`config.mk`:
```
export PLATFORM = ihp-sg13g2
export DESIGN_NAME = cpu_if_stage
export DESIGN_NICKNAME = d
export VERILOG_FILES = /design/src/rtl/cpu_if_stage.sv
export SDC_FILE = /design/constraint.sdc
export NUM_CORES = 1
export LEC_CHECK = 0
export BUFFER_PORTS_ARGS = -buffer_cell sg13g2_buf_1
export CORE_MARGIN = 20
export CORE_UTILIZATION = 54
export DETAILED_ROUTE_END_ITERATION = 6
export HOLD_SLACK_MARGIN = 0.03
export PLACE_DENSITY = 0.88
export SYNTH_ARGS = -nofsm -noshare
export SYNTH_HDL_FRONTEND = slang
export SYNTH_SLANG_ARGS = --single-unit
```
`constraint.sdc`:
```
create_clock -name clk -period 2.02 [get_ports clk]
set_input_delay 0.202 -clock clk [delete_from_list [all_inputs] [get_ports clk]]
set_output_delay 0.202 -clock clk [all_outputs]
set_load 0.02 [all_outputs]
```
`src/rtl/cpu_if_stage.sv`:
```
// Instruction fetch stage: owns the fetch PC, talks to instruction memory and
// loads the IF/ID pipeline register, honouring redirects, stalls and wait states.
module cpu_if_stage #(
  parameter logic [31:0] RESET_PC = 32'h80000000,
  parameter logic [31:0] ILLOP_PC = 32'h80000004,
  parameter logic [31:0] XADR_PC  = 32'h80000008
) (
  input  logic        clk,
  input  logic        reset,
  input  logic [2:0]  PCSrc,
  input  logic [31:0] ConBA,
  input  logic [25:0] JT,
  input  logic [31:0] DatabusA,
  input  logic        Stall,
  output logic        imem_req,
  output logic [31:0] imem_addr,
  input  logic        imem_ready,
  input  logic [31:0] imem_data,
  output logic [31:0] PC,
  output logic [31:0] IF_ID_Instruct,
  output logic [31:0] IF_ID_PC,
  output logic        IF_ID_valid,
  output logic [1:0]  dbg_state
);

  typedef enum logic [1:0] {
    BOOT  = 2'd0,
    FETCH = 2'd1,
    WAIT  = 2'd2
  } state_t;

  state_t      state, state_nxt;
  logic [31:0] pc_inc, target, pc_nxt, instr_nxt, ifpc_nxt;
  logic        valid_nxt, redirect;

  // Memory handshake: imem_req is a level request for the word at imem_addr;
  // imem_ready=1 in a cycle means imem_data holds that word during that cycle
  // only. The request stays asserted until the word is accepted or abandoned.
  assign imem_req  = (state != BOOT);
  assign imem_addr = PC;
  assign dbg_state = state;

  // Supervisor bit (31) is sticky across sequential increments.
  assign pc_inc   = {PC[31], PC[30:0] + 31'd4};
  assign redirect = (state != BOOT) && (PCSrc >= 3'd1) && (PCSrc <= 3'd5);

  always_comb begin
    target = pc_inc;
    case (PCSrc)
      3'd1:    target = ConBA;
      3'd2:    target = {PC[31:28], JT, 2'b00};
      3'd3:    target = DatabusA;
      3'd4:    target = ILLOP_PC;
      3'd5:    target = XADR_PC;
      default: target = pc_inc;
    endcase
  end

  always_comb begin
    state_nxt = state;
    pc_nxt    = PC;
    instr_nxt = IF_ID_Instruct;
    ifpc_nxt  = IF_ID_PC;
    valid_nxt = IF_ID_valid;
    case (state)
      BOOT: state_nxt = FETCH;
      default: begin
        if (redirect) begin
          pc_nxt    = target;
          instr_nxt = 32'h0;
          ifpc_nxt  = 32'h0;
          valid_nxt = 1'b0;
          state_nxt = FETCH;
        end else if (Stall) begin
          // Hold everything; the same PC is refetched once the stall drops.
          state_nxt = state;
        end else if (imem_ready) begin
          pc_nxt    = pc_inc;
          instr_nxt = imem_data;
          ifpc_nxt  = pc_inc;
          valid_nxt = 1'b1;
          state_nxt = FETCH;
        end else begin
          instr_nxt = 32'h0;
          ifpc_nxt  = 32'h0;
          valid_nxt = 1'b0;
          state_nxt = WAIT;
        end
      end
    endcase
  end

  always_ff @(posedge clk or negedge reset) begin
    if (!reset) state <= BOOT;
    else        state <= state_nxt;
  end

  always_ff @(posedge clk or negedge reset) begin
    if (!reset) begin
      PC             <= RESET_PC;
      IF_ID_Instruct <= 32'h0;
      IF_ID_PC       <= 32'h0;
      IF_ID_valid    <= 1'b0;
    end else begin
      PC             <= pc_nxt;
      IF_ID_Instruct <= instr_nxt;
      IF_ID_PC       <= ifpc_nxt;
      IF_ID_valid    <= valid_nxt;
    end
  end

endmodule

```
* After elaboration in Yosys (flattened, before gate mapping)
Cells that the tools add are included.
Storage, ports and cells: bits in registers 99, input bits 129, output and inout bits 132, word-level logic and storage cells 47
Operators by class: add/sub/neg operators 1, $lt $le $gt $ge 2, equal/unequal tests 8, muxes and demuxes 17, bitwise operators 2, reductions and logical operators 10
Operator list (count):
- 32-bit two-way mux | 7
- 32-bit one-hot mux with 5 select lines | 1
- 31-bit two-way mux | 2
- 31-bit by 3-bit adder with 31-bit output, second input constant | 1
- 2-bit two-way mux | 4
- 4-bit AND reduction | 2
- 3-bit by 2-bit equality test with 1-bit output, second input constant | 2
- 3-bit equality test, second input constant | 2
- 2-bit nonzero test | 2
- 4-bit nonzero test | 1
- 3-bit by 1-bit equality test with 1-bit output, second input constant | 1
- 3-bit by 1-bit >= comparator with 1-bit output, second input constant | 1
- 3-bit <= comparator, second input constant | 1
- 1-bit two-way mux | 3
- 3-bit by 1-bit != test with 1-bit output, second input constant | 1
- 3-bit AND reduction | 1
- 1-bit logical AND | 2
- 2-bit logical NOT | 1
- 2-bit by 1-bit != test with 1-bit output, second input constant | 1
- 2-bit != test, second input constant | 1
- 1-bit NOT | 2
- 2-bit AND reduction | 1

* Depth between registers and ports, before layout
Gate-level depths: netlist of the first run.
word-level depth 5, mapped depth 9, mapped depth without buffers 6

* Least setup slack after synthesis of the first run
OpenSTA, ideal clock, no wires.
kind reg2reg, start register PC[3], end register IF_ID_PC[29], setup time 0.123 ns, arrival time 1.214 ns, slack 0.683 ns, stages on the path, launching flop included 10, buffers on the path 4, clock period less this slack 1.337 ns, cell sequence dfrbpq_1 -> buf_8 -> nand4_1 -> buf_4 -> nor3_2 -> buf_8 -> and4_1 -> buf_8 -> nand4_1 -> nand3_1
On the way: cells in the longest elaborated chain, start to end 4
RTL lines:
- from (decl) | line 19 | output logic [31:0] PC,
- from (signal assigned) | line 105 | PC <= pc_nxt;
- 31-bit by 3-bit adder with 31-bit output | line 44 | assign pc_inc = {PC[31], PC[30:0] + 31'd4};
- 32-bit two-way mux | line 77 | end else if (imem_ready) begin
- 32-bit two-way mux | line 74 | end else if (Stall) begin
- 32-bit two-way mux | line 68 | if (redirect) begin
- to (signal assigned) | line 107 | IF_ID_PC <= ifpc_nxt;
- to (decl) | line 21 | output logic [31:0] IF_ID_PC,
Every way passes these cells. The select of a mux whose other input is x is not followed. A chain may end at the register's enable or synchronous reset.

* Worst setup path after layout of the first run
start register PC[10], end register PC[18]
On the way: cells in the longest elaborated chain, start to end 4, elaborated cells between the ends (all ways) 5, classes of those cells add/sub (1); mux (4)
RTL lines (line):
- 31-bit by 3-bit adder with 31-bit output (*) | 44
- 31-bit two-way mux | 77
- 31-bit two-way mux | 74
- 32-bit two-way mux (*) | 68
Every way passes the cells marked *; elsewhere a longest branch is shown, timed or not. The select of a mux whose other input is x is not followed.

==> results, run 1 <==
- The post-detailed-route DRC marker count is 0.
- Compared with the post-synthesis result, the final layout area differs by 20.81%.
- The reg-to-reg endpoint is PC[18].
- The wire length of the first global-routing pass is just under 40000 um.
- For the pin with the worst max-slew slack, the measured transition is 0.4504 ns.
- CTS placed an instance of buf_4 at the clock tree root.
- For this design the ratio of total power to cell area is ~380 mW/mm^2.
- The post-placement cell area is 0.01199 sq mm.
- The initial cell density of the core is 56.64%.
- The share of post-route cells with drive strength above 1 is 2.665%.
- The checks that failed: fanout limit.
- By area the synthesized netlist is led by dfrbpq_1, a22oi_1, mux2_1, o21ai_1, buf_1.
- The endpoint arrival time on the critical path is 1.79 ns.
- VDD sags by at most 14.91 mV.
- The time the final worst path needs with I/O delays and setup is 1.576 ns.
- For this run, the post-layout net count is 1056.
- The total length of routed wires is 26310 um.
- The biggest area contributor in the post-synthesis netlist is dfrbpq_1.
- Counting cells, the worst reg-to-reg path comes to 7.
- The class of the tightest hold or removal check is input port to register.
- The number of max-fanout violations in the final report is 1.
- The final-report hold violation count is 0.
- In this run the horizontal extent of the chip is approximately 180 um.
- The clock latency on the worst-skew pair is 0.34 ns.
- The vias after detailed routing is 5537.
- In this run the number of cells on the critical path is 7.
- The critical path starts at PC[10].
- The worst pin sits at a relative slew slack of about 82%.
- STA classifies the critical path startpoint as a register.
- In this run the remaining antenna-violating nets after routing total 0.
- The flow ran to the end, but the final reports show violations.
- The worst-case register-to-register setup slack is 0.44 ns.
- Entering global routing, the biggest net connects 17 pins.
- The total clock sinks is 99.
- The initial antenna violation count is 0.
- Of the post-synthesis cell area, the dominant cell type holds 47.00%.
- The wire length per cell after detailed routing is 28.05 um.
- Setup repair after global routing left no endpoint under its margin.
- The reported leakage power is about 430 nW.
- In this run the deepest clock path goes through 2 buffers.
- The first TritonRoute pass finished after 4 iterations.
- The core region is between 0.015 and 0.02 sq mm.
- The total count of max-transition violations in the final report is 0.
- The sum of overflow across all layers after global routing is 0.
- The H-tree was split into 4 levels.
- Using the TritonRoute via totals, the vias-per-cell ratio works out to 5.903.
- The number of global-route vias before repair was 5529.
- The kind of end point of the critical path is a register.
- Setup violations remaining at the end of the flow were counted as 0.
- Port buffering added 260 buffers.
- Of the synthesized area, sequential elements account for 47.00%.
- TritonCTS created 17 clock buffers.
- The height of the die is 178.3 um.
- The worst flop-to-flop path startpoint is PC[10].
- TritonCTS built the clock tree.
- The family with the most delay on the worst path is simple AND/OR/NAND/NOR gates.
- The die covers 0.03177 sq mm.
- After clock tree synthesis, the clock-pin slew on the worst setup and hold paths is 0.04 ns.
- The number of distinct library cells after synthesis is 31.
- For this run, the number of Yosys warnings is 1.
- In the global route stage, overall resource usage came out at 10.98%.
- The critical path contains buffers and inverters numbering 2 combined.
- The start-to-end type of the worst setup path is register to register.
- The largest stage delay on the critical path is 0.28 ns.
- The number of I/O pins is between 200 and 300.
- The clock arrives with between 0.004 and 0.005 ns of skew.
- In this run the worst path has a maximum fanout of 8.
- The area of all placed cells without fillers is 0.01247 sq mm.
- The number of standard cells after synthesis is 651.
- The floorplan has 35 rows.
- In this run the worst setup path terminates at PC[18].
- The slowest stage of the critical path is the nand4_1 cell.
- The data required time at the worst endpoint is 2.23 ns.
- Summed over all nets, the half-perimeter wirelength after detailed placement is 22130 um.
- The signal on the critical path passes through nand4_1, nor3_2, buf_1, buf_1, nand4_1, xor2_1, o21ai_1.
- The final weighted congestion in routability-driven placement is 0.6332.
- The antenna diode count is 0.
- The setup TNS after final layout is 0 ns.
- The tapcell count is 0.
- The maximum operating frequency is 634.7 MHz.
- The post-route fraction of the period consumed by the critical path is 78.00%.
- The number of nets handed over by synthesis was between 700 and 800.
- Max-cap violations in this run came to 0.
- The post-synthesis area per instance is 15.86 sq um.
- Counting flops and latches in the post-synthesis netlist gives 99.
- The post-synthesis instance area is 0.01032 sq mm.
- The number of DRC violations after detailed-routing iteration 0 is 369.
==> metal layers <==
layer   routed length (um)  track usage, %  vias to the layer above  part of all wire [%]
Metal1                   -               -                     2843                     -
Metal2               13050           26.49                     2520                    50
Metal4                 871          0.4018                        5                   3.3
Metal5                  12               0                        -                 0.046
Metal3               12380           18.02                      169                    47
==> cells in the final DEF (no fill, tap or decap), types with 8 or more instances in the layout <==
master | netlist | final
dfrbpq_1 | 99 | 99
a21o_1 | 8 | 8
nor2_1 | 26 | 26
nand3_1 | 29 | 29
a21oi_1 | 21 | 21
nand2b_1 | 14 | 14
mux2_1 | 31 | 31
buf_8 | 8 | 17
nand2_1 | 44 | 44
inv_1 | 64 | 77
buf_1 | 51 | 340
xor2_1 | 19 | 19
nand4_1 | 16 | 16
a22oi_1 | 69 | 69
o21ai_1 | 61 | 61
xnor2_1 | 20 | 20
==> worst min-delay path: cells and delay by family <==
kind	cells	cell delay, ns
buf+inv	2	0.08
compound gates	1	0.07
==> timing repair <==
item | in CTS | in global routing
hold buffers | 0 | 1
endpoints found under the hold margin | 0 | 1
resized for setup | 0 | 0
setup buffers | 0 | 0
==> state kept, by name, summed over array words and instances, names as in the netlist <==
name	cells
PC	32
dbg_state	2
IF_ID_Instruct	32
IF_ID_PC	32
IF_ID_valid	1
==> how the worst min path moves through the flow <==
stage / startpoint / endpoint / slack [ns] / cells past startpoint
2_1_floorplan: PC[31] / IF_ID_PC[31] / 0.28 / 1
3_3_place_gp: IF_ID_PC[17] / IF_ID_PC[17] / 0.27 / 2
3_5_place_dp: IF_ID_PC[22] / IF_ID_PC[22] / 0.27 / 2
4_1_cts: imem_data[17] / IF_ID_Instruct[17] / 0.03 / 3
5_1_grt: imem_data[18] / IF_ID_Instruct[18] / 0.03 / 3
6_report: imem_data[17] / IF_ID_Instruct[17] / 0.05 / 3
==> cell usage after synthesis <==
library cell,n
dfrbpq_1,99
a22oi_1,69
inv_1,64
o21ai_1,61
buf_1,51
nand2_1,44
mux2_1,31
nand3_1,29
nor2_1,26
buf_2,24
a21oi_1,21
xnor2_1,20
xor2_1,19
nand4_1,16
nand2b_1,14
a21o_1,8
buf_8,8
and2_1,5
and3_1,5
buf_4,5
nand3b_1,5
nor2b_1,5
nor3_1,5
and4_1,4
nor4_1,3
or2_1,3
a221oi_1,2
nor3_2,2
nand2_2,1
nor2_2,1
or3_1,1
==> cell families after synthesis <==
kind of cell,synth area share [%]
AO/OA/AOI/OAI,15.73
XOR/XNOR,5.486
buffers and inverters,11.60
flip-flops,47.00
multiplexers,5.450
AND/OR/NAND/NOR,14.73
==> where the power goes <==
part / internal (mW) / switching, mW / total, mW
registers: 2.82 / 0.0999 / 2.92
logic: 0.276 / 0.479 / 0.755
clock network: 0.617 / 0.492 / 1.11
==> per-stage QoR <==
stage	power [mW]	hold WS, ns	utilization (%)	worst slack, ns	cells
after floorplan	3.427	0.2849	-	0.6828	651
final	4.784	0.04781	68.42	0.4444	938
after CTS	4.793	0.03401	68.33	0.4679	937
after global placement	3.679	0.2717	65.75	0.5239	906
after detailed placement	3.696	0.2748	65.79	0.4796	907
after global routing	4.941	0.03059	68.42	0.2903	938
==> final cells by class <==
class	count	area, sq um
inverter	64	348.4
clock buffer	17	391.9
fill	866	5755
sequential	99	4850
clock inverter	13	70.76
multi-input combinational	400	4275
timing repair buffer	345	2535
Note: power is estimated with default switching activity, not from simulation.
==> inputs of run 2 (changes only) <==
--- a/config.mk
+++ b/config.mk
@@ -7,10 +7,10 @@
 export LEC_CHECK = 0
 export BUFFER_PORTS_ARGS = -buffer_cell sg13g2_buf_1
 export CORE_MARGIN = 20
-export CORE_UTILIZATION = 54
+export CORE_UTILIZATION = 50
 export DETAILED_ROUTE_END_ITERATION = 6
 export HOLD_SLACK_MARGIN = 0.03
-export PLACE_DENSITY = 0.88
+export PLACE_DENSITY = 0.82
 export SYNTH_ARGS = -nofsm -noshare
 export SYNTH_HDL_FRONTEND = slang
 export SYNTH_SLANG_ARGS = --single-unit
==> constraint.sdc (replaced) <==
create_clock -name clk -period 1.6 [get_ports clk]
set_input_delay 0.16 -clock clk [delete_from_list [all_inputs] [get_ports clk]]
set_output_delay 0.16 -clock clk [all_outputs]
set_load 0.02 [all_outputs]
==> run 2 against run 1 <==
The run still ends with fanout limit unresolved. Worst setup slack got worse by 0.32 ns. Highest routed layer unchanged. Register-to-register slack worse by 0.32 ns. Non-clock buffer count increased by 31. Maximum frequency rose by 7.1%. Global-route usage shrank 0.33 points.
==> results, run 2 (synthesis gave the netlist of run 1 again) <==
- The run finished, with violations left.
- The final reports fail on fanout limit.
- The setup skew after layout is 0.008904 ns.
- In this run the power spent charging and discharging nets is 1.491 mW.
- The pre-antenna-repair detailed-routing pass consisted of 5 iterations.
- At the worst endpoint, the required time is 1.77 ns.
- The area growth from synthesis to layout is 27.74%.
- The floorplan step defined a core boundary enclosing 0.02007 sq mm.
- The startpoint type of the worst setup path is a register.
- VDD sags by at most 11.01 mV.
- In this run the worst hold path is classified as input port to register.
- Timing would allow up to 679.8 MHz.
- Once placement completed, the tool counted placed cells totaling 928.
- The sum of net half-perimeters after detailed placement is 22900 um.
- The antenna diode count is 0.
- The initial antenna violation count was 0.
- In this run the horizontal extent of the chip is around 180 um.
- In this run the tightest slew margin relative to its limit is 87.63%.
- The clock transition at the register clock pins on the worst setup and hold paths after CTS is 0.03 ns.
- The number of H-tree levels is 4.
- The leading cell type in the layout, fill and taps excluded is buf_1.
- The number of setup violations in the final report is 0.
- The number of antenna-violating nets in the routed design is 0.
- With fillers left out, the area of the finished cells amounts to 0.01319 sq mm.
- In the final layout, the registers with the most flip-flops are IF_ID_Instruct: 32 flops, IF_ID_PC: 32 flops, PC: 32 flops.
- During placement, the flow inserted port buffers numbering 260.
- The areal power density over the cells is 528.1 mW/mm^2.
- The total length of routed wires is roughly 28000 um.
- The share of post-route cells with drive strength above 1 is 3.818%.
- Along the worst path, the maximum fanout reaches 8.
- The count of standard-cell rows is 37.
- After layout, the worst path uses 91.94% of the clock period.
- The reported leakage power is 514.5 nW.
- The number of global-route vias before repair was 5622.
- The number of I/O pins is between 200 and 300.
- Of the total power, the share spent switching nets is between 20% and 30%.
- The number of cells upsized or downsized after cts is 0.
- The total routing resource utilization after global routing is between 10% and 20%.
- In this run, the number of DRC markers left after iteration 0 of detailed routing was 349.
- The hold buffer count at cts is 1.
- The number of max-fanout violations in the final report was 1.
- The total count of max-transition violations in the final report is 0.
- For this run, design rule violations remaining after detail routing come to 0.
- The total die area is ~0.034 sq mm.
- The critical path is of the register to register type.
- After detailed placement, the total cell area comes to ~0.012 sq mm.
- During tapcell insertion the tool placed 0 well taps.
- The clock latency on the worst-skew pair is 0.30 ns.
- After the last flow step, the layout net total stands at 1087.
- The setup TNS after final layout is 0 ns.
- Entering global routing, the biggest net connects 17 pins.
- The cell-internal power is approximately 5.5 mW.
- In the post-route analysis, the smallest setup slack over all paths is approximately 0.13 ns.
- The first global-routing pass estimated 40230 um of wire.
- For this run, the share of the core covered by cells in the final layout is 65.69%.
- The final-report hold violation count is 0.
- Post-CTS timing repair inserted 0 buffers for setup.
- The combinational share of power is roughly 15%.
- The kind of end point of the critical path is a register.
- The clock network burns 32.5% of the power.
- The number of standard cells in the layout, taps in and fillers out is 969.
- The number of clock buffers added by TritonCTS is 17.
- The post-detailed-route via-to-cell ratio is 5.892.
- The sequential power share is 52.5%.
- The total clock sinks is 99.
- OpenSTA, run right after detailed placement, puts the worst setup slack at 0.1899 ns.
- TritonCTS built the clock tree.
- Routability-driven placement finished with a final weighted congestion of 0.6320.
- Setup repair after global routing left no endpoint under its margin.
- The time the final worst path needs with I/O delays and setup is 1.471 ns.
- The largest buffer count on any clock path is 2.
- The top cell types in the final layout, fill and taps aside, are buf_1, dfrbpq_1, inv_1.
- The endpoint arrival time on the critical path is 1.64 ns.
- Summed over all layers, the global routing overflow is 0.
- The transition time at the pin with the least slew margin is 0.3101 ns.
- The vias after detailed routing is 5709.
- The wire length per cell after detailed routing is 28.41 um.
- The floorplan step set the die height to between 150 and 200 um.
- The max-capacitance violation count is 0.
- The root buffer selected by CTS is buf_8.
- For this configuration, the core starts out at a cell density of 51.42%.
-- run 2: cell types whose count changed in the layout (fill, tap and decap cells not counted), sizes merged --
cell         delta
buf            +21
dlygate4sd3    +10
-- run 2: final timing paths --
kind / start / to / slack, ns / cells past startpoint
worst min register to register: IF_ID_PC[21] / IF_ID_PC[21] / 0.28 / 2
max in group asynchronous: reset / PC[12] / 0.89 / 3
worst max register to register: PC[8] / PC[24] / 0.13 / 7
worst max-delay path: PC[8] / PC[24] / 0.13 / 7
min in group asynchronous: reset / IF_ID_Instruct[4] / 0.30 / 2
worst min-delay path: imem_data[11] / IF_ID_Instruct[11] / 0.05 / 3
-- run 2: power by group through the flow --
| stage | logic [mW] | clock network, mW | registers, mW |
|---|---|---|---|
| global placement | 1.01 | 0 | 3.68 |
| global route | 1.13 | 2.37 | 3.67 |
| floorplan | 0.552 | 0 | 3.78 |
| CTS | 1.03 | 2.28 | 3.65 |
| finish | 1.04 | 2.26 | 3.66 |
| detailed placement | 1.02 | 0 | 3.68 |
-- run 2: metrics by stage --
stage | power (mW) | hold slack (ns)
2_1_floorplan | 4.327 | 0.2570
3_3_place_gp | 4.683 | 0.2709
3_5_place_dp | 4.706 | 0.2754
4_1_cts | 6.963 | 0.03081
5_1_grt | 7.174 | 0.03038
6_report | 6.964 | 0.04847
-- run 2: final cells by class --
class / count / area (sq um)
fillers: 993 / 6887
flip-flops and latches: 99 / 4850
multi-input cells: 400 / 4275
repair buffers: 376 / 2892
clock buffers: 17 / 749.3
inverters: 64 / 348.4
clock inverters: 13 / 70.76
-- run 2: layer usage --
| layer | routed length (um) | global-route usage (%) | vias to the layer above | part of all wire [%] |
|---|---|---|---|---|
| Metal1 | - | - | 2908 | - |
| Metal2 | 14050 | 26.67 | 2630 | 51 |
| Metal3 | 12530 | 16.96 | 169 | 46 |
| Metal4 | 935 | 0.1209 | 2 | 3.4 |
| Metal5 | 12 | 0 | - | 0.044 |
-- run 2: critical path: stages (launching register included) --
cell	delay (ns)
dfrbpq_1	0.18
nand3_1	0.21
nor3_2	0.19
buf_2	0.16
buf_1	0.11
nand4_1	0.22
o21ai_1	0.18
a22oi_1	0.10
==> inputs of run 3 (changes only) <==
--- a/config.mk
+++ b/config.mk
@@ -6,6 +6,7 @@
 export NUM_CORES = 1
 export LEC_CHECK = 0
 export BUFFER_PORTS_ARGS = -buffer_cell sg13g2_buf_1
+export CORE_ASPECT_RATIO = 1.2
 export CORE_MARGIN = 20
 export CORE_UTILIZATION = 50
 export DETAILED_ROUTE_END_ITERATION = 6
==> run 3 against run 2 <==
The run still ends with fanout limit unresolved. First-iteration DRC count fell by 17%. Die area rose by 0.14%. Clock power barely moved. Highest routed layer is now Metal4. Critical path depth fell by 1. Critical endpoint is now PC[20]. Critical path type unchanged. Sequential power barely moved. Worst setup slack got worse by 0.0021 ns. Via count fell by 1.8%.
==> results, run 3 (synthesis gave the netlist of run 1 again) <==
- The total clock sinks is 99.
- The worst flop-to-flop path startpoint is PC[11].
- The final-layout worst hold slack is 0.06106 ns.
- Data on the critical path is required at its endpoint by approximately 1.8 ns.
- The vias after detailed routing is 5609.
- The initial antenna violation count is 0.
- Entering global routing, the biggest net connects 17 pins.
- Of all nets on the critical path, the largest fanout is 8.
- STA classifies the critical path endpoint as a register.
- For this run, the post-layout net count is around 1100.
- Setup violations remaining at the end of the flow were counted as 0.
- The number of max-fanout violations in the final report is 1.
- The final reports fail on fanout limit.
- The startpoint of the worst hold path is imem_data[23].
- The sum of net half-perimeters after detailed placement is around 22000 um.
- Compared with the post-synthesis result, the final layout area differs by 25.22%.
- After floorplanning, the core was sized to cover 0.01974 sq mm.
- Max-cap violations in this run came to 0.
- The final-report hold violation count is 0.
- The cell type of the slowest stage on the worst timing path is nor3_2.
- Once the floorplan was initialized, standard cells occupied around 52% of the core.
- Wires add up to 26250 um.
- Counting along the longest clock path gives a buffer depth of 2.
- The path depth of the worst reg2reg path is 6.
- The time the final worst path needs with I/O delays and setup is around 1.5 ns.
- The terminating pin of the worst hold path is IF_ID_Instruct[23].
- The number of H-tree levels is 4.
- The reported leakage power is 500.2 nW.
- The setup TNS after final layout is 0 ns.
- The floorplan step set the die height to roughly 200 um.
- The completed layout was analyzed and its total power is 6.906 mW.
- The post-placement cell area is 0.01207 sq mm.
- Setup repair after global routing left no endpoint under its margin.
- The most frequent cell on the critical path is nand4_1.
- The number of I/O pins is 261.
- At the worst endpoint, the arrival time is 1.64 ns.
- The worst setup path is launched from a register.
- The total routing resource utilization after global routing is 10.37%.
- Tap insertion was completed with 0 tapcells.
- In the layout the commonest cells are buf_1, dfrbpq_1, inv_1.
- The reg-to-reg endpoint is PC[20].
- Static timing analysis puts the maximum clock frequency at 678.9 MHz.
- The die width is 171.2 um.
- Across the VDD grid, the largest voltage drop is 6.096 mV.
- The first-pass detailed-route iteration total is 5.
- The antenna diode count is 0.
- The floorplan step defined a die boundary enclosing 0.03379 sq mm.
- Dividing total power by cell area gives a power density of 534.3 mW/mm^2.
- CTS placed an instance of buf_8 at the clock tree root.
- The critical path is of the register to register type.
- The flow ran to the end, but the final reports show violations.
- The library cell used most frequently in the layout, excluding fill and tap cells, is buf_1.
- The tightest min-delay check is of the input port to register type.
- The congestion estimate from routability-driven global placement came to 0.6152.
- After layout, the worst setup slack is 0.1269 ns.
- The worst slack after detailed placement is 0.1711 ns.
- The post-detailed-route DRC marker count is 0.
- The count of placed standard cells including taps is 914.
- The largest stage delay on the critical path is about 0.28 ns.
- The transition time at the pin with the least slew margin is 0.3889 ns.
- Traced cell by cell, the critical path runs through nand4_1, nor3_2, buf_1, nand4_1, xor2_1, o21ai_1.
- The setup skew after layout is around 0.0052 ns.
- The total count of max-transition violations in the final report is 0.
- Once layout is complete, the utilization of the core stands at 65.48%.
- In this run the tightest slew margin relative to its limit is 84.49%.
- After clock tree synthesis, the clock-pin slew on the worst setup and hold paths is 0.03 ns.
- Once layout is complete, the cells apart from fillers number between 900 and 1000.
- The sum of overflow across all layers after global routing is 0.
- The post-detailed-route via-to-cell ratio is just under 6.
- The number of antenna-violating nets in the routed design is 0.
- The count of port buffers added during placement is 260.
- Cells with a size suffix above 1 make up approximately 3.3% of the layout.
- TritonCTS built the clock tree.
- The count of standard-cell rows is 40.
- The post-route fraction of the period consumed by the critical path is 92.07%.
- The wire length of the first global-routing pass is 38830 um.
- The number of global-route vias before repair is 5496.
- The finished cells cover approximately 0.013 sq mm.
- The worst-case register-to-register setup slack is between 0.1 and 0.15 ns.
- The wire length per cell after detailed routing is 27.75 um.
- The cell depth of the worst hold path is 3.
- At the later pin of the worst-skew pair, clock insertion delay measures between 0.2 and 0.3 ns.
- The number of DRC violations after detailed-routing iteration 0 is just under 300.
- The number of clock buffers inserted by TritonCTS is 17.
- In the final layout, the registers with the most flip-flops are IF_ID_Instruct: 32 flops, IF_ID_PC: 32 flops, PC: 32 flops.
-- run 3: changes by cell type in the layout (fill, tap and decap cells not counted), sizes merged --
cell	change
buf	-14
dlygate4sd3	-9
-- run 3: area by class of cell --
type	count	area, sq um
inverter	64	348.4
clock inverter	13	70.76
timing repair buffer	353	2633
multi-input combinational	400	4275
fill	1003	6815
clock buffer	17	749.3
sequential	99	4850
-- run 3: timing repair --
item / in CTS / in global routing
endpoints found under the hold margin: 2 / 0
gates resized for setup: 0 / 0
hold buffers: 2 / 0
setup buffers: 0 / 0
setup endpoints to repair: 0 / 0
-- run 3: worst max-delay path: cells and delay by family, from the launching register on --
kind,cells,cell delay (ns)
simple gates,3,0.65
flops,1,0.26
buf+inv,1,0.22
xor+xnor,1,0.13
compound gates,1,0.09
-- run 3: metal layers --
metal	routed length [um]	global-route usage, %	vias up
Metal1	-	-	2866
Metal2	12650	25.07	2573
Metal3	12500	17.08	170
Metal4	1101	0.1466	0
Metal5	0	0	-
-- run 3: worst max-delay path by stage --
stage | from | end | slack [ns] | cells past startpoint
after floorplan | PC[3] | IF_ID_PC[29] | 0.26 | 9
after global placement | PC[11] | PC[18] | 0.21 | 6
after detailed placement | PC[5] | PC[20] | 0.17 | 6
after CTS | PC[5] | PC[20] | 0.15 | 6
after global routing | PC[11] | PC[20] | 0.03 | 6
final | PC[11] | PC[20] | 0.13 | 6
-- run 3: where the power goes --
group	internal, mW	switching, mW
sequential	3.57	0.0995
clock	1.52	0.727
combinational	0.363	0.630
total	5.45	1.46
